[src/rtl/datapath_pkg.sv]
// Shared state encoding and width helpers for the matrix-job datapath sequencer.
package datapath_pkg;

    typedef enum logic [2:0] {
        S_IDLE   = 3'd0,
        S_LOAD_W = 3'd1,
        S_LOAD_X = 3'd2,
        S_DRAIN  = 3'd3,
        S_FINISH = 3'd4
    } state_e;

    // Width of a row/col/index value in 0..max_dim-1 (never narrower than one bit).
    function automatic int idx_width(input int max_dim);
        return (max_dim <= 1) ? 1 : $clog2(max_dim);
    endfunction

    // Width able to hold the dimension itself, 0..max_dim.
    function automatic int dim_width(input int max_dim);
        return $clog2(max_dim + 1);
    endfunction

endpackage

[src/rtl/buf_read_streamer.sv]
// Issues a run of sequential buffer reads and tracks their returns; one instance per read buffer.
module buf_read_streamer #(
    parameter int CNT_W      = 8,
    parameter int ADDR_W     = 8,
    parameter int BASE_W     = 9,
    parameter int RD_LATENCY = 1
) (
    input  logic              clk,
    input  logic              rst,
    input  logic              clear,
    input  logic              restart,
    input  logic              issue_en,
    input  logic [CNT_W-1:0]  total,
    input  logic [BASE_W-1:0] base,
    input  logic              rd_valid,
    output logic              rd_en,
    output logic [ADDR_W-1:0] rd_addr,
    output logic              ret_fire,
    output logic [CNT_W-1:0]  ret_cnt
);

    logic [CNT_W-1:0]      issue_q, issue_d;
    logic [CNT_W-1:0]      ret_q, ret_d;
    logic [RD_LATENCY-1:0] pend_q, pend_d;
    logic                  rd_en_q;
    logic [ADDR_W-1:0]     rd_addr_q;
    logic                  issue;
    logic [BASE_W:0]       full_addr;

    assign issue     = issue_en && !clear && !restart && (issue_q < total);
    assign full_addr = {1'b0, base} + (BASE_W + 1)'(issue_q);
    // A return is only believed when a request issued RD_LATENCY cycles ago is due.
    assign ret_fire  = rd_valid && pend_q[RD_LATENCY-1] && !clear;
    assign pend_d    = RD_LATENCY'({pend_q, rd_en_q});

    always_comb begin
        issue_d = issue_q;
        ret_d   = ret_q;
        if (clear || restart) begin
            issue_d = '0;
            ret_d   = '0;
        end else begin
            if (issue)    issue_d = issue_q + 1'b1;
            if (ret_fire) ret_d   = ret_q + 1'b1;
        end
    end

    always_ff @(posedge clk or posedge rst) begin
        if (rst) begin
            issue_q   <= '0;
            ret_q     <= '0;
            pend_q    <= '0;
            rd_en_q   <= 1'b0;
            rd_addr_q <= '0;
        end else begin
            issue_q <= issue_d;
            ret_q   <= ret_d;
            pend_q  <= clear ? '0 : pend_d;
            rd_en_q <= issue;
            if (issue) rd_addr_q <= ADDR_W'(full_addr);
        end
    end

    assign rd_en   = rd_en_q;
    assign rd_addr = rd_addr_q;
    assign ret_cnt = ret_q;

endmodule

[src/rtl/datapath_sequencer.sv]
// Sequences one NxN job: preload N*N weights into the MMU, then per row stream N inputs
// and drain N activation beats into the output buffer.
module datapath_sequencer
    import datapath_pkg::*;
#(
    parameter int DATA_WIDTH        = 16,
    parameter int MAX_DIM           = 8,
    parameter int INPUT_ADDR_WIDTH  = 8,
    parameter int WEIGHT_ADDR_WIDTH = 10,
    parameter int OUTPUT_ADDR_WIDTH = 8,
    parameter int RD_LATENCY        = 1
) (
    input  logic                             clk,
    input  logic                             rst,
    input  logic                             start,
    input  logic                             clear,
    input  logic [7:0]                       dim,
    output logic                             busy,
    output logic                             done,
    output logic                             error,
    output logic                             input_buf_rd_en,
    output logic [INPUT_ADDR_WIDTH-1:0]      input_buf_rd_addr,
    input  logic [DATA_WIDTH-1:0]            input_buf_rd_data,
    input  logic                             input_buf_rd_valid,
    output logic                             weight_buf_rd_en,
    output logic [WEIGHT_ADDR_WIDTH-1:0]     weight_buf_rd_addr,
    input  logic [DATA_WIDTH-1:0]            weight_buf_rd_data,
    input  logic                             weight_buf_rd_valid,
    output logic                             output_buf_wr_en,
    output logic [OUTPUT_ADDR_WIDTH-1:0]     output_buf_wr_addr,
    output logic [DATA_WIDTH-1:0]            output_buf_wr_data,
    output logic [DATA_WIDTH-1:0]            mmu_weight_data,
    output logic [idx_width(MAX_DIM)-1:0]    mmu_weight_row,
    output logic [idx_width(MAX_DIM)-1:0]    mmu_weight_col,
    output logic                             mmu_weight_valid,
    output logic [DATA_WIDTH-1:0]            mmu_input_data,
    output logic [idx_width(MAX_DIM)-1:0]    mmu_input_index,
    output logic                             mmu_input_valid,
    input  logic [DATA_WIDTH-1:0]            act_output_data,
    input  logic                             act_output_valid
);

    localparam int IW = idx_width(MAX_DIM);
    localparam int DW = dim_width(MAX_DIM);
    localparam int CW = 2 * DW;
    localparam int FW = 2 * DW + 1;

    state_e state_q, state_d;

    logic [DW-1:0] n_q;
    logic [IW-1:0] row_q, beat_q, wrow_q, wcol_q;
    logic [CW-1:0] w_total, x_total, w_ret, x_ret;
    logic [FW-1:0] x_base, out_addr_full;
    logic          dim_ok, w_restart, x_restart, w_fire, x_fire, act_fire;
    logic          w_done, x_done, last_beat, last_row, last_wcol, err_d;

    logic                         mmu_w_valid_q, mmu_x_valid_q, wr_en_q, error_q;
    logic [DATA_WIDTH-1:0]        mmu_w_data_q, mmu_x_data_q, wr_data_q;
    logic [IW-1:0]                mmu_w_row_q, mmu_w_col_q, mmu_x_index_q;
    logic [OUTPUT_ADDR_WIDTH-1:0] wr_addr_q;

    assign dim_ok    = (dim != 8'd0) && (int'(dim) <= MAX_DIM);
    // Products are formed at full width before any truncation to port widths.
    assign w_total       = CW'(n_q) * CW'(n_q);
    assign x_total       = CW'(n_q);
    assign x_base        = FW'(row_q) * FW'(n_q);
    assign out_addr_full = x_base + FW'(beat_q);

    assign w_done    = (w_ret == w_total);
    assign x_done    = (x_ret == x_total);
    assign last_beat = (DW'(beat_q) == n_q - DW'(1));
    assign last_row  = (DW'(row_q)  == n_q - DW'(1));
    assign last_wcol = (DW'(wcol_q) == n_q - DW'(1));
    assign act_fire  = act_output_valid && (state_q == S_DRAIN) && !clear;
    assign err_d     = !clear && (((state_q == S_IDLE) && start && !dim_ok) ||
                                  (act_output_valid && (state_q != S_DRAIN)));
    assign w_restart = (state_d == S_LOAD_W) && (state_q != S_LOAD_W);
    assign x_restart = (state_d == S_LOAD_X) && (state_q != S_LOAD_X);

    buf_read_streamer #(
        .CNT_W(CW), .ADDR_W(WEIGHT_ADDR_WIDTH), .BASE_W(FW), .RD_LATENCY(RD_LATENCY)
    ) u_w_stream (
        .clk      (clk),
        .rst      (rst),
        .clear    (clear),
        .restart  (w_restart),
        .issue_en (state_q == S_LOAD_W),
        .total    (w_total),
        .base     ('0),
        .rd_valid (weight_buf_rd_valid),
        .rd_en    (weight_buf_rd_en),
        .rd_addr  (weight_buf_rd_addr),
        .ret_fire (w_fire),
        .ret_cnt  (w_ret)
    );

    buf_read_streamer #(
        .CNT_W(CW), .ADDR_W(INPUT_ADDR_WIDTH), .BASE_W(FW), .RD_LATENCY(RD_LATENCY)
    ) u_x_stream (
        .clk      (clk),
        .rst      (rst),
        .clear    (clear),
        .restart  (x_restart),
        .issue_en (state_q == S_LOAD_X),
        .total    (x_total),
        .base     (x_base),
        .rd_valid (input_buf_rd_valid),
        .rd_en    (input_buf_rd_en),
        .rd_addr  (input_buf_rd_addr),
        .ret_fire (x_fire),
        .ret_cnt  (x_ret)
    );

    always_ff @(posedge clk or posedge rst) begin
        if (rst) state_q <= S_IDLE;
        else     state_q <= state_d;
    end

    always_comb begin
        state_d = state_q;
        if (clear) begin
            state_d = S_IDLE;
        end else begin
            case (state_q)
                S_IDLE:   if (start && dim_ok) state_d = S_LOAD_W;
                S_LOAD_W: if (w_done) state_d = S_LOAD_X;
                S_LOAD_X: if (x_done) state_d = S_DRAIN;
                S_DRAIN:  if (act_fire && last_beat) state_d = last_row ? S_FINISH : S_LOAD_X;
                S_FINISH: state_d = S_IDLE;
                default:  state_d = S_IDLE;
            endcase
        end
    end

    always_comb begin
        busy = 1'b0;
        done = 1'b0;
        case (state_q)
            S_LOAD_W, S_LOAD_X, S_DRAIN: busy = 1'b1;
            S_FINISH:                    done = 1'b1;
            default: ;
        endcase
    end

    always_ff @(posedge clk or posedge rst) begin
        if (rst) begin
            n_q           <= '0;
            row_q         <= '0;
            beat_q        <= '0;
            wrow_q        <= '0;
            wcol_q        <= '0;
            mmu_w_valid_q <= 1'b0;
            mmu_x_valid_q <= 1'b0;
            wr_en_q       <= 1'b0;
            error_q       <= 1'b0;
            mmu_w_data_q  <= '0;
            mmu_w_row_q   <= '0;
            mmu_w_col_q   <= '0;
            mmu_x_data_q  <= '0;
            mmu_x_index_q <= '0;
            wr_addr_q     <= '0;
            wr_data_q     <= '0;
        end else begin
            mmu_w_valid_q <= w_fire;
            mmu_x_valid_q <= x_fire;
            wr_en_q       <= act_fire;
            error_q       <= err_d;
            if (clear) begin
                row_q  <= '0;
                beat_q <= '0;
                wrow_q <= '0;
                wcol_q <= '0;
            end else begin
                if ((state_q == S_IDLE) && start && dim_ok) begin
                    n_q    <= DW'(dim);
                    row_q  <= '0;
                    beat_q <= '0;
                end
                // Row/col of a weight beat follow returns, not requests.
                if (w_restart) begin
                    wrow_q <= '0;
                    wcol_q <= '0;
                end else if (w_fire) begin
                    if (last_wcol) begin
                        wcol_q <= '0;
                        wrow_q <= wrow_q + 1'b1;
                    end else begin
                        wcol_q <= wcol_q + 1'b1;
                    end
                end
                if (act_fire) begin
                    beat_q <= last_beat ? '0 : beat_q + 1'b1;
                    if (last_beat && !last_row) row_q <= row_q + 1'b1;
                end
            end
            if (w_fire) begin
                mmu_w_data_q <= weight_buf_rd_data;
                mmu_w_row_q  <= wrow_q;
                mmu_w_col_q  <= wcol_q;
            end
            if (x_fire) begin
                mmu_x_data_q  <= input_buf_rd_data;
                mmu_x_index_q <= IW'(x_ret);
            end
            if (act_fire) begin
                wr_addr_q <= OUTPUT_ADDR_WIDTH'(out_addr_full);
                wr_data_q <= act_output_data;
            end
        end
    end

    assign error              = error_q;
    assign mmu_weight_valid   = mmu_w_valid_q;
    assign mmu_weight_data    = mmu_w_data_q;
    assign mmu_weight_row     = mmu_w_row_q;
    assign mmu_weight_col     = mmu_w_col_q;
    assign mmu_input_valid    = mmu_x_valid_q;
    assign mmu_input_data     = mmu_x_data_q;
    assign mmu_input_index    = mmu_x_index_q;
    assign output_buf_wr_en   = wr_en_q;
    assign output_buf_wr_addr = wr_addr_q;
    assign output_buf_wr_data = wr_data_q;

endmodule

[config.mk]
export PLATFORM = ihp-sg13g2
export DESIGN_NAME = datapath_sequencer
export DESIGN_NICKNAME = d
export VERILOG_FILES = /design/src/rtl/datapath_pkg.sv /design/src/rtl/buf_read_streamer.sv /design/src/rtl/datapath_sequencer.sv
export SDC_FILE = /design/constraint.sdc
export NUM_CORES = 1
export LEC_CHECK = 0
export ABC_AREA = 1
export BUFFER_PORTS_ARGS = -buffer_cell sg13g2_buf_2
export CORE_AREA = 25 25 230 233
export DETAILED_ROUTE_END_ITERATION = 10
export DIE_AREA = 0 0 255 258
export GPL_ROUTABILITY_DRIVEN = 0
export PLACE_DENSITY = 0.53
export SETUP_SLACK_MARGIN = 0.02
export SLEW_MARGIN = 20
export SYNTH_ARGS = -nofsm -noshare
export SYNTH_HDL_FRONTEND = slang
export SYNTH_SLANG_ARGS = --single-unit
[constraint.sdc]
create_clock -name clk -period 7.2 [get_ports clk]
set_input_delay 1.44 -clock clk [delete_from_list [all_inputs] [get_ports clk]]
set_output_delay 1.44 -clock clk [all_outputs]
set_load 0.005 [all_outputs]
# == Word level (Yosys, flattened, before mapping) ==
# Cells that the tools add are included.
# classes
n_addsub,11
multipliers,2
magnitude_cmp,3
eq_ne,14
mux,35
n_bitwise,1
n_reduce_logical,43
# op_table
op,n
3-bit 2-to-1 mux,22
8-bit 2-to-1 mux,8
"8-bit by 1-bit adder with 8-bit output, second input constant",4
1-bit logical AND,23
"3-bit by 1-bit adder with 3-bit output, second input constant",4
3-bit by 4-bit equality test with 1-bit output,3
3-bit case mux with 4 select lines,1
"3-bit by 2-bit equality test with 1-bit output, second input constant",3
3-bit nonzero test,3
7-bit by 3-bit adder with 8-bit output,1
7-bit by 8-bit adder with 8-bit output,1
8-bit by 4-bit equality test with 1-bit output,1
8-bit equality test,1
"8-bit by 4-bit <= comparator with 1-bit output, second input constant",1
8-bit by 4-bit < comparator with 1-bit output,1
8-bit < comparator,1
4-bit by 4-bit multiplier with 8-bit output,1
2-bit nonzero test,4
8-bit nonzero test,1
3-bit by 4-bit multiplier with 7-bit output,1
"3-bit by 1-bit equality test with 1-bit output, second input constant",2
"3-bit by 2-bit != test with 1-bit output, second input constant",2
1-bit logical NOT,5
1-bit 2-to-1 mux,4
8 further kinds,11
# totals
register_bits,140
in_bits,63
elab_cells,136

# == Longest topological paths before layout ==
# Gate-level depths: netlist of the first run.
# depth
word_depth,14
mapped_depth,20

# == Cells and area by module ==
# A second synthesis of the first run with hierarchy kept.
# unflattened
hier_cells,809
area_unflattened_um2,13358.9
# modules_own_cells
mod,instances,cells_per_inst,area_per_inst_um2,seq_area_each_um2
datapath_sequencer,1,450,8045.0,4262.0
buf_read_streamer (u_w_stream),1,182,2708.7,1371.7
buf_read_streamer (u_x_stream),1,177,2605.3,1273.7

# == Worst setup path after synthesis of the first run ==
# Ideal clock, no wire load.
# synth_path
path_type,input port to flip-flop
from,in clear
to,reg u_x_stream.issue_q[3]
setup_ps,121
arrival_ps,2498
slack_ps,4581
cell_stages,12
cell_sequence,buf_2 inv_1 nand3_1 nor3_1 nand2_2 nor2_1 inv_1 nor2_1 inv_1 nor2_1 inv_1 a21oi_2
# synth_between
elab_chain_cells,12
# synth_lines
element,line_no,source
start: declaration,datapath_sequencer.sv:16,"input logic clear,"
1-bit logical NOT,"buf_read_streamer.sv:30, datapath_sequencer.sv:74",
1-bit logical AND,datapath_sequencer.sv:74,assign act_fire = act_output_valid && (state_q == S_DRAIN) && !clear;
1-bit logical AND,datapath_sequencer.sv:128,S_DRAIN: if (act_fire && last_beat) state_d = last_row ? S_FINISH : S_LOAD_X;
3-bit 2-to-1 mux,datapath_sequencer.sv:128,
3-bit case mux with 4 select lines,datapath_sequencer.sv:124,case (state_q)
3-bit 2-to-1 mux,datapath_sequencer.sv:121,if (clear) begin
3-bit by 2-bit equality test with 1-bit output,datapath_sequencer.sv:78,assign x_restart = (state_d == S_LOAD_X) && (state_q != S_LOAD_X);
1-bit logical AND,datapath_sequencer.sv:78,
1-bit logical NOT,buf_read_streamer.sv:30,assign issue = issue_en && !clear && !restart && (issue_q < total);
1-bit logical AND (2 in series),buf_read_streamer.sv:30,
2-bit nonzero test (no line),n/a,
end signal: assignment,buf_read_streamer.sv:56,issue_q <= issue_d;
end: declaration,buf_read_streamer.sv:22,"logic [CNT_W-1:0] issue_q, issue_d;"
# Parallel ways exist; a longest one is shown, timed or not.
# A chain may end at the register's enable or synchronous reset.

# == Final worst setup path of the first run ==
# layout_path
from,in dim[2]
to,reg wrow_q[2]
# layout_between
elab_chain_cells,10
# layout_lines
element,line_no,source
start: declaration,datapath_sequencer.sv:17,"input logic [7:0] dim,"
8-bit by 4-bit <= comparator with 1-bit output or 8-bit nonzero test (tied branches),datapath_sequencer.sv:62,assign dim_ok = (dim != 8'd0) && (int'(dim) <= MAX_DIM);
1-bit logical AND (*),datapath_sequencer.sv:62,
1-bit logical AND (*),datapath_sequencer.sv:125,S_IDLE: if (start && dim_ok) state_d = S_LOAD_W;
3-bit 2-to-1 mux (*),datapath_sequencer.sv:125,
3-bit case mux with 4 select lines (*),datapath_sequencer.sv:124,
3-bit 2-to-1 mux (*),datapath_sequencer.sv:121,
3-bit by 1-bit equality test with 1-bit output (*),datapath_sequencer.sv:77,assign w_restart = (state_d == S_LOAD_W) && (state_q != S_LOAD_W);
1-bit logical AND (*),datapath_sequencer.sv:77,
3-bit nonzero test (no line) or 3-bit 2-to-1 mux (tied branches),n/a,
2-bit AND reduction (no line) or 3-bit 2-to-1 mux (tied branches),n/a,
end signal: assignment,datapath_sequencer.sv:186,wrow_q <= wrow_q + 1'b1;
end: declaration,datapath_sequencer.sv:51,"logic [IW-1:0] row_q, beat_q, wrow_q, wcol_q;"
# Every way passes the cells marked *; elsewhere a longest branch is shown, timed or not.

==> metrics.txt, run 1 <==
Max VDD drop 4.75 mV; total wire length 26000 µm; max-fanout violation count 1; vias in the first global route 5751; Iter 0 DRT Violations 197; Ports approximately 150; capturing point of the worst reg2reg path u_x_stream.issue_q[1]; Worst EP required 7440 ps; Pre-antenna DRT Iters 4; max_slew headroom 0.801; mean post-synth cell area between 15 and 20 µm²; Clock Skew 32.8 ps; CTS tree done; Worst Hold Path EP u_x_stream.rd_addr[7]; Yosys warnings 1; gr ovfl total 0; Layout Nets 1000; crit path DAT approximately 3000 ps; max-cap viol count 0; final setup TNS 0 ps; dpl cells 886; Post-CTS Resized 0; Hold Vio Cnt, Final 0; Worst Setup Start Kind primary input; largest net degree at the start of global routing 17; Post-CTS Hold Fix Bufs 0; top_reg_cell synth dfrbpq_1; filler-free cell count of the finished design roughly 950; worst r2r path cells 13; Initial Util 0.298; Die ar. 65800 µm²; endpoint type of the worst setup path register; post-CTS setup buffer count 0; largest buffer count on any clock path 3; clk sink count around 140; Slew Viols, Final 0; hold wc startpoint u_x_stream.rd_addr[7]; P&R area growth vs syn 23.0%; pwr/cell area 139 nW/µm²; CP Class in -> reg; R2R Path Start n_q[0]; GRT Total Usage 0.0527; synth unique cells 34; DRC viols 0; num tapcells 0; clock latency at the later pin of the worst-skew pair 390 ps; final core occ 0.367; clock root cell buf_8; Peak Freq 0.365 GHz; chip width 255 µm; diode count 0; crit path time final 2740 ps; WHS Path Cells 1; Final ANT Viol Nets 0; Core Region 41700 µm²; Worst-Margin Slew 498 ps; via/cell ratio 5.64; Port Buffers 150; std cell rows 54; DP HPWL between 20000 and 25000 µm; Post-Synthesis Cells between 700 and 800; clock slew at reported path FFs 20 ps; die extent in y between 200 and 300 µm; status complete, but fails checks; fin crit share 0.380; initial antenna violation count 0; Yosys reg bits 139; H-tree depth 5; first-pass GRT wire length 39300 µm; Inserted Clock Buffers 49; cell area after synthesis around 12000 µm²; RSZ-0062 raised after global routing no; setup violators final 0; Crit Path Max Fanout 8; Worst Hold Class reg -> reg; violated checks max-fanout violations; Vias 5334; layout cell share with drive strength beyond 1 0.252; sequential cell area fraction in the yosys report 0.547; leak pwr 1740 nW; worst reg-to-reg setup slack 4990 ps; post-DR wirelength/cell ~27 µm
## cell families after synthesis
kind of cell    synth area share
compound gates            0.0708
xor+xnor                  0.0501
buf+inv                   0.0717
flops                      0.547
mux                       0.0743
other cells             0.000583
simple gates               0.186
## through the flow
| step | total power [mW] | area, µm² | setup WS, ps | hold slack, ps |
|---|---|---|---|---|
| 3_5_place_dp | 1.19 | 13800 | 4110 | 267 |
| 5_1_grt | 2.20 | 15300 | 4270 | 279 |
| 3_3_place_gp | 1.19 | 13800 | 4190 | 267 |
| 2_1_floorplan | 1.16 | 12500 | 3180 | 262 |
| 4_1_cts | 2.14 | 15300 | 4490 | 275 |
| 6_report | 2.13 | 15300 | 4460 | 270 |
## critical path: stages
cell and delay (ps):
buf_2 60, nor3_1 130, xnor2_1 120, nand2_1 130, nor2b_1 110, nor2_1 170
inv_2 130, nor2_1 90, nor2_1 140, inv_1 70, nor2_1 110, nand2_1 110
o21ai_1 110, a21oi_1 50
## placed cells by master (no fill, tap or decap), drive strengths merged
cell type / instances
a21o: 3
a21oi: 44
a221oi: 1
a22oi: 8
and2: 5
and3: 1
buf: 242
dfrbpq: 139
inv: 101
mux2: 51
nand2: 94
nand2b: 7
nand3: 27
nand4: 5
nor2: 83
nor2b: 12
nor3: 37
nor4: 4
o21ai: 36
tielo: 3
xnor2: 34
xor2: 9
## synth_stat cells (2+ instances only)
master	n	share of area
and2_1	5	0.0036
nand2_2	17	0.015
a21oi_2	3	0.0035
buf_8	6	0.011
nor2b_1	11	0.0080
nand2b_1	6	0.0044
nor3_2	3	0.0039
inv_1	84	0.037
nor2_1	75	0.044
nor2_2	8	0.0070
o21ai_1	36	0.026
nand4_1	5	0.0044
xnor2_1	34	0.040
dfrbpq_1	139	0.55
nand2_1	77	0.045
nor3_1	34	0.025
a21oi_1	41	0.030
buf_1	14	0.0082
nor4_1	4	0.0035
nand3_1	27	0.020
mux2_1	51	0.074
buf_2	4	0.0029
inv_2	4	0.0023
xor2_1	9	0.010
a21o_1	3	0.0031
buf_16	2	0.0073
a22oi_1	8	0.0070
inv_4	2	0.0017
## metal layers
metal / wire, µm / up-vias / global-route usage
Metal1: - / 2889 / -
Metal2: 12700 / 2420 / 0.117
Metal3: 13100 / 25 / 0.0956
Metal4: 175 / 0 / 0
Metal5: 0 / - / 0
## flip-flops by register name (all words and copies together), names as in the netlist, 4 cells and up
register / cells
mmu_input_data: 16
u_w_stream.ret_cnt: 8
n_q: 4
mmu_weight_data: 16
u_x_stream.ret_cnt: 8
output_buf_wr_addr: 7
u_w_stream.issue_q: 8
u_x_stream.rd_addr: 8
u_w_stream.rd_addr: 8
output_buf_wr_data: 16
u_x_stream.issue_q: 8
## how the worst max path moves through the flow
stage / depth (start not counted) / end / slack (ps) / startpoint
6_report: 14 / wrow_q[2] / 4460 / dim[2]
5_1_grt: 14 / wrow_q[2] / 4270 / dim[2]
4_1_cts: 14 / wrow_q[2] / 4490 / dim[2]
3_5_place_dp: 14 / wrow_q[2] / 4110 / dim[2]
3_3_place_gp: 14 / wrow_q[2] / 4190 / dim[2]
2_1_floorplan: 1 / beat_q[0] / 3180 / rst
## power by group
| group | switching, mW | internal, mW |
|---|---|---|
| Combinational | 0.0576 | 0.0435 |
| Sequential | 0.00912 | 1.07 |
| Clock | 0.279 | 0.663 |
## cell type report
| cell class | count | area, µm² |
|---|---|---|
| inverters | 90 | 508 |
| clock inverters | 11 | 59.9 |
| tie cells | 3 | 21.8 |
| clock buffers | 49 | 1500 |
| repair buffers | 193 | 1670 |
| fillers | 2660 | 26400 |
| multi-input cells | 461 | 4750 |
| flip-flops and latches | 139 | 6810 |
Note: power is estimated with default switching activity, not from simulation.
==> inputs of run 2 (changes only) <==
==> constraint.sdc (replaced) <==
create_clock -name clk -period 2.6 [get_ports clk]
set_input_delay 0.52 -clock clk [delete_from_list [all_inputs] [get_ports clk]]
set_output_delay 0.52 -clock clk [all_outputs]
set_load 0.005 [all_outputs]
==> run 2 against run 1 <==
- core utilization up 0.10 points
- the flow still finishes with violations (max-fanout violations)
- clock skew decreased by 21 ps
- non-clock buffer count is 3 higher
- clock power rose to 2.8 times the previous value
- register-to-register slack worse by 4400 ps
- flip-flop and latch count stayed put
- sequential share of layout area down 0.13 points
- global-route usage about the same
==> metrics.txt, run 2 (synthesis gave the netlist of run 1 again) <==
fill count 2707 (+1.8%); die extent in y 258 µm (unchanged); endpoint type of the worst setup path register; Post-CTS Hold Fix Bufs 0 (unchanged); gr ovfl total 0 (unchanged); Slew Viols, Final 0 (unchanged); first-pass GRT wire length 39200 µm (-0.44%); total wire length 25800 µm (-0.83%); crit path time final 2030 ps; Worst Hold Class reg -> reg; Worst-Margin Slew 465 ps (-32.9 ps); most frequent cells in the layout buf_2 (157), dfrbpq_1 (139), inv_1 (94); layout cell share with drive strength beyond 1 0.260 (+0.00869); worst hold margin 273 ps (+2.99 ps); max-fanout violation count 1 (unchanged); pwr/cell area 383 nW/µm² (+180%); Peak Freq between 0.4 and 0.5 GHz; Vias 5333 (-0.019%); CTS tree done; Ports 154 (unchanged); Hold Vio Cnt, Final 0 (unchanged); clock slew at reported path FFs 20 ps (about the same); crit path DAT 2270 ps (-700 ps); Worst EP required 2840 ps (-4600 ps); Port Buffers 150 (unchanged); P&R area growth vs syn 23.4%; chip width 255 µm (unchanged); Clock Skew 11.7 ps (-21.1 ps); largest buffer count on any clock path 3 (unchanged); Post-CTS Resized 0 (unchanged); num tapcells 0 (unchanged); max_slew headroom 0.814 (+0.0131); commonest non-fill, non-tap cell in the layout buf_2; Initial Util 0.298 (unchanged); RSZ-0062 raised after global routing no; Final ANT Viol Nets 0 (unchanged); Layout Nets 1003 (+0.30%); Final Cell Area 15400 µm² (+0.28%); std cell rows 54 (unchanged); clock root cell buf_8; Crit Path Max Fanout 8 (unchanged); pre-CTS WS 509 ps (-3600 ps); Core Region 41700 µm² (unchanged); status complete, but fails checks; Iter 0 DRT Violations 169 (-14%); leak pwr 1730 nW (-0.73%); violated checks max-fanout violations; vias in the first global route 5816 (+1.1%); worst reg-to-reg setup slack 570 ps (-4420 ps); initial antenna violation count 0 (unchanged); final setup TNS 0 ps (unchanged); dpl cells 889 (+0.34%); DP HPWL 20100 µm (-1.8%); clock latency at the later pin of the worst-skew pair 370 ps (-20 ps); filler-free cell count of the finished design 949 (+0.32%); CP Class reg -> reg; fin crit share 0.781; Max VDD drop 51.9 mV (+990%); H-tree depth 5 (unchanged); Worst Setup Start Kind register; clk sink count 139 (unchanged); Inserted Clock Buffers 49 (unchanged); placed cell areas 13800 µm² (+0.32%); Pre-antenna DRT Iters 4 (unchanged); Die ar. 65800 µm² (unchanged); Power Total 5.89 mW (+180%); max-cap viol count 0 (unchanged); setup violators final 0 (unchanged); via/cell ratio 5.62 (-0.33%); post-CTS setup buffer count 0 (unchanged); largest net degree at the start of global routing 17 (unchanged); final core occ 0.368 (+0.00104); DRC viols 0 (unchanged); post-DR wirelength/cell 27.1 µm (-1.1%); GRT Total Usage 0.0522 (-0.000496); diode count 0 (unchanged); worst setup margin 568 ps (-3890 ps)
[run 2: changes by cell type in the layout (fill, tap and decap cells not counted)]
| cell | change |
|---|---|
| inv_1 | -1 |
| buf_1 | -5 |
| inv_2 | +1 |
| buf_4 | +1 |
| buf_2 | +7 |
[run 2: area by class of cell]
type | instances | area (µm²) | area share
flip-flops and latches | 139 | 6810 | 0.443
clock inverters | 11 | 59.9 | 0.00390
repair buffers | 196 | 1710 | 0.112
tie cells | 3 | 21.8 | 0.00142
inverters | 90 | 510 | 0.0332
multi-input cells | 461 | 4750 | 0.309
clock buffers | 49 | 1500 | 0.0979
[run 2: worst paths after layout]
kind / cells past startpoint / end / from
worst min register to register: 1 / u_x_stream.rd_addr[7] / u_x_stream.rd_addr[7]
max in group asynchronous: 5 / output_buf_wr_data[0] / rst
worst min-delay path: 1 / u_x_stream.rd_addr[7] / u_x_stream.rd_addr[7]
worst max-delay path: 10 / n_q[2] / n_q[0]
min in group asynchronous: 2 / row_q[1] / rst
worst max register to register: 10 / n_q[2] / n_q[0]
[run 2: report_power, final]
part	internal (mW)	switching (mW)
logic	0.121	0.156
registers	2.97	0.0289
clock network	1.83	0.782
total	4.92	0.966
[run 2: worst max-delay path: stages, from the launching register on]
cell and delay [ps]:
dfrbpq_1 230, buf_1 210, buf_1 240, xor2_1 150, nand4_1 210, nor2_2 170, nand2b_2 80, nand3_1 60
nand4_1 360, nor2_1 130, a21oi_1 50
[run 2: routing by layer]
| layer | up-vias | wire length, µm | track usage |
|---|---|---|---|
| Metal5 | - | 0 | 0 |
| Metal4 | 0 | 111 | 0 |
| Metal3 | 28 | 13100 | 0.0964 |
| Metal2 | 2415 | 12600 | 0.114 |
| Metal1 | 2890 | - | - |
==> inputs of run 3 (changes only) <==
--- a/config.mk
+++ b/config.mk
@@ -11,7 +11,7 @@
 export DETAILED_ROUTE_END_ITERATION = 10
 export DIE_AREA = 0 0 255 258
 export GPL_ROUTABILITY_DRIVEN = 0
-export PLACE_DENSITY = 0.53
+export PLACE_DENSITY = 0.55
 export SETUP_SLACK_MARGIN = 0.02
 export SLEW_MARGIN = 20
 export SYNTH_ARGS = -nofsm -noshare
==> constraint.sdc (replaced) <==
create_clock -name clk -period 1.6 [get_ports clk]
set_input_delay 0.32 -clock clk [delete_from_list [all_inputs] [get_ports clk]]
set_output_delay 0.32 -clock clk [all_outputs]
set_load 0.005 [all_outputs]
==> run 3 against run 2 <==
- the flow finishes with violations (max-fanout violations, negative setup slack)
- non-clock buffer count rose by 134
- global-route usage rose by 0.32 points
- maximum frequency rose by 25%
- wire length rose by 6.8%
- die area did not move
- final cell count rose by 14%
- clock power rose by 63%
- sequential share of layout area fell by 4.1 points
- sequential power rose by 62%
- critical endpoint is now u_x_stream.rd_addr[6]
==> metrics.txt, run 3 (synthesis gave the netlist of run 1 again) <==
status complete, but fails checks; violated checks max-fanout violations, negative setup slack; Crit Path Max Fanout 4 (-4); clock root cell buf_8; gr ovfl total 0 (unchanged); max_slew headroom 0.903 (+0.0886); std cell rows 54 (unchanged); H-tree depth 5 (unchanged); Worst-Margin Slew 243 ps (-222 ps); DRC viols 0 (unchanged); largest buffer count on any clock path 3 (unchanged); fin crit share 1.01 (+0.231); largest net degree at the start of global routing 17 (unchanged); crit path DAT 1870 ps (-400 ps); max-cap viol count 0 (unchanged); fill count 2631 (-2.8%); RSZ-0062 raised after global routing yes; Max VDD drop 13.6 mV (-74%); Peak Freq 0.618 GHz (+25%); diode count 0 (unchanged); CP Class reg -> reg; Worst Hold Class in -> reg; multi-input gate area in the final layout 4970 µm² (+4.7%); CTS tree done; leak pwr 1650 nW (-4.2%); final core occ 0.406 (+0.0380); Final Cell Area 17000 µm² (+10%); via/cell ratio 5.35 (-4.8%); GRT Total Usage 0.0553 (+0.00318); capturing point of the worst reg2reg path u_x_stream.rd_addr[6]; Initial Util 0.298 (unchanged); layout cell share with drive strength beyond 1 0.310 (+0.0500); Inserted Clock Buffers 49 (unchanged); Worst EP required 1850 ps (-990 ps); endpoint type of the worst setup path register; setup violators final 1 (+1); most frequent cells in the layout buf_2 (174), buf_1 (135), dfrbpq_1 (134); Ports 154 (unchanged); worst reg-to-reg setup slack -20 ps (-590 ps); worst r2r path cells 14 (+4); Slew Viols, Final 0 (unchanged); commonest non-fill, non-tap cell in the layout buf_2; Post-CTS Hold Fix Bufs 0 (unchanged); Die ar. 65800 µm² (unchanged); pwr/cell area 577 nW/µm² (+51%); hold wc startpoint weight_buf_rd_data[12]; pre-CTS WS -92.2 ps (-601 ps); clk sink count 139 (unchanged); placed cell areas 14700 µm² (+6.5%); Port Buffers 150 (unchanged); vias in the first global route 6276 (+7.9%); Worst Hold Path EP mmu_weight_data[12]; clock slew at reported path FFs 30 ps (about the same); Power Total 9.79 mW (+66%); Layout Nets 1137 (+13%); P&R area growth vs syn 36.1%; chip width 255 µm (unchanged); DP HPWL 21400 µm (+6.6%); initial antenna violation count 0 (unchanged); R2R Path Start n_q[3]; WHS Path Cells 2 (+1); Final ANT Viol Nets 0 (unchanged); first-pass GRT wire length 41700 µm (+6.5%); crit path time final 1620 ps (-412 ps); num tapcells 0 (unchanged); worst setup margin -19.3 ps (-588 ps); Seq. cell area 6820 µm² (+0.13%); max-fanout violation count 1 (unchanged); Pre-antenna DRT Iters 4 (unchanged); Clock Skew 12.6 ps (+0.910 ps); clock latency at the later pin of the worst-skew pair 370 ps (about the same); Core Region 41700 µm² (unchanged); Iter 0 DRT Violations 174 (+3.0%); Worst Setup Start Kind register; total wire length 27500 µm (+6.8%); post-DR wirelength/cell 25.4 µm (-6.4%); die extent in y 258 µm (unchanged); Hold Vio Cnt, Final 0 (unchanged); Vias 5795 (+8.7%)
-- run 3: what timing repair did --
action | CTS | global route
hold endpoints to repair | 0 | 0
endpoints found under the setup margin | 39 | 56
pin swaps | 10 | 31
setup buffers | 14 | 21
cloned | 0 | 0
resized for setup | 18 | 67
-- run 3: per-stage QoR --
step                      setup TNS, ps  cells  hold WS, ps
after floorplan                       0    720          262
after global placement             -415    995          265
after detailed placement           -990    995          271
after CTS                         -17.6   1067          113
after global routing              -3020   1083          101
final                             -19.3   1083          140
-- run 3: worst max path at each step --
stage               startpoint               endpoint  slack [ps]
floorplan               n_q[1]  u_x_stream.issue_q[1]          90
finish                  n_q[3]  u_x_stream.rd_addr[6]         -20
global route            n_q[3]  u_x_stream.rd_addr[6]        -140
global placement        n_q[0]  u_x_stream.ret_cnt[1]         -40
CTS                     n_q[0]  u_x_stream.issue_q[1]         -10
detailed placement      dim[2]  u_x_stream.ret_cnt[4]         -90
-- run 3: worst max-delay path: stages, from the launching register on --
cell	delay [ps]
dfrbpq_1	230
buf_2	130
nand2_1	70
inv_1	60
a22oi_1	110
xnor2_1	150
nor2b_2	180
nor2_2	60
nor2_1	140
nor3_2	70
nor2_2	80
nand2_2	70
nand3_1	40
nand3_1	80
nand2_1	40
-- run 3: layout make-up --
cell class,count,area share
inverter,90,0.0312
clock buffer,49,0.0887
tie,3,0.00128
multi-input combinational,461,0.293
clock inverter,11,0.00353
timing repair buffer,330,0.180
sequential,139,0.402
-- run 3: layer usage --
metal / vias to the layer above / routed length, µm / track usage
Metal5: - / 3 / 0
Metal4: 2 / 170 / 0
Metal3: 42 / 12800 / 0.0957
Metal2: 2579 / 14500 / 0.129
Metal1: 3172 / - / -
-- run 3: power by group --
part	switching, mW	internal [mW]
sequential	0.0473	4.83
clock	1.30	2.98
combinational	0.305	0.331
total	1.65	8.14
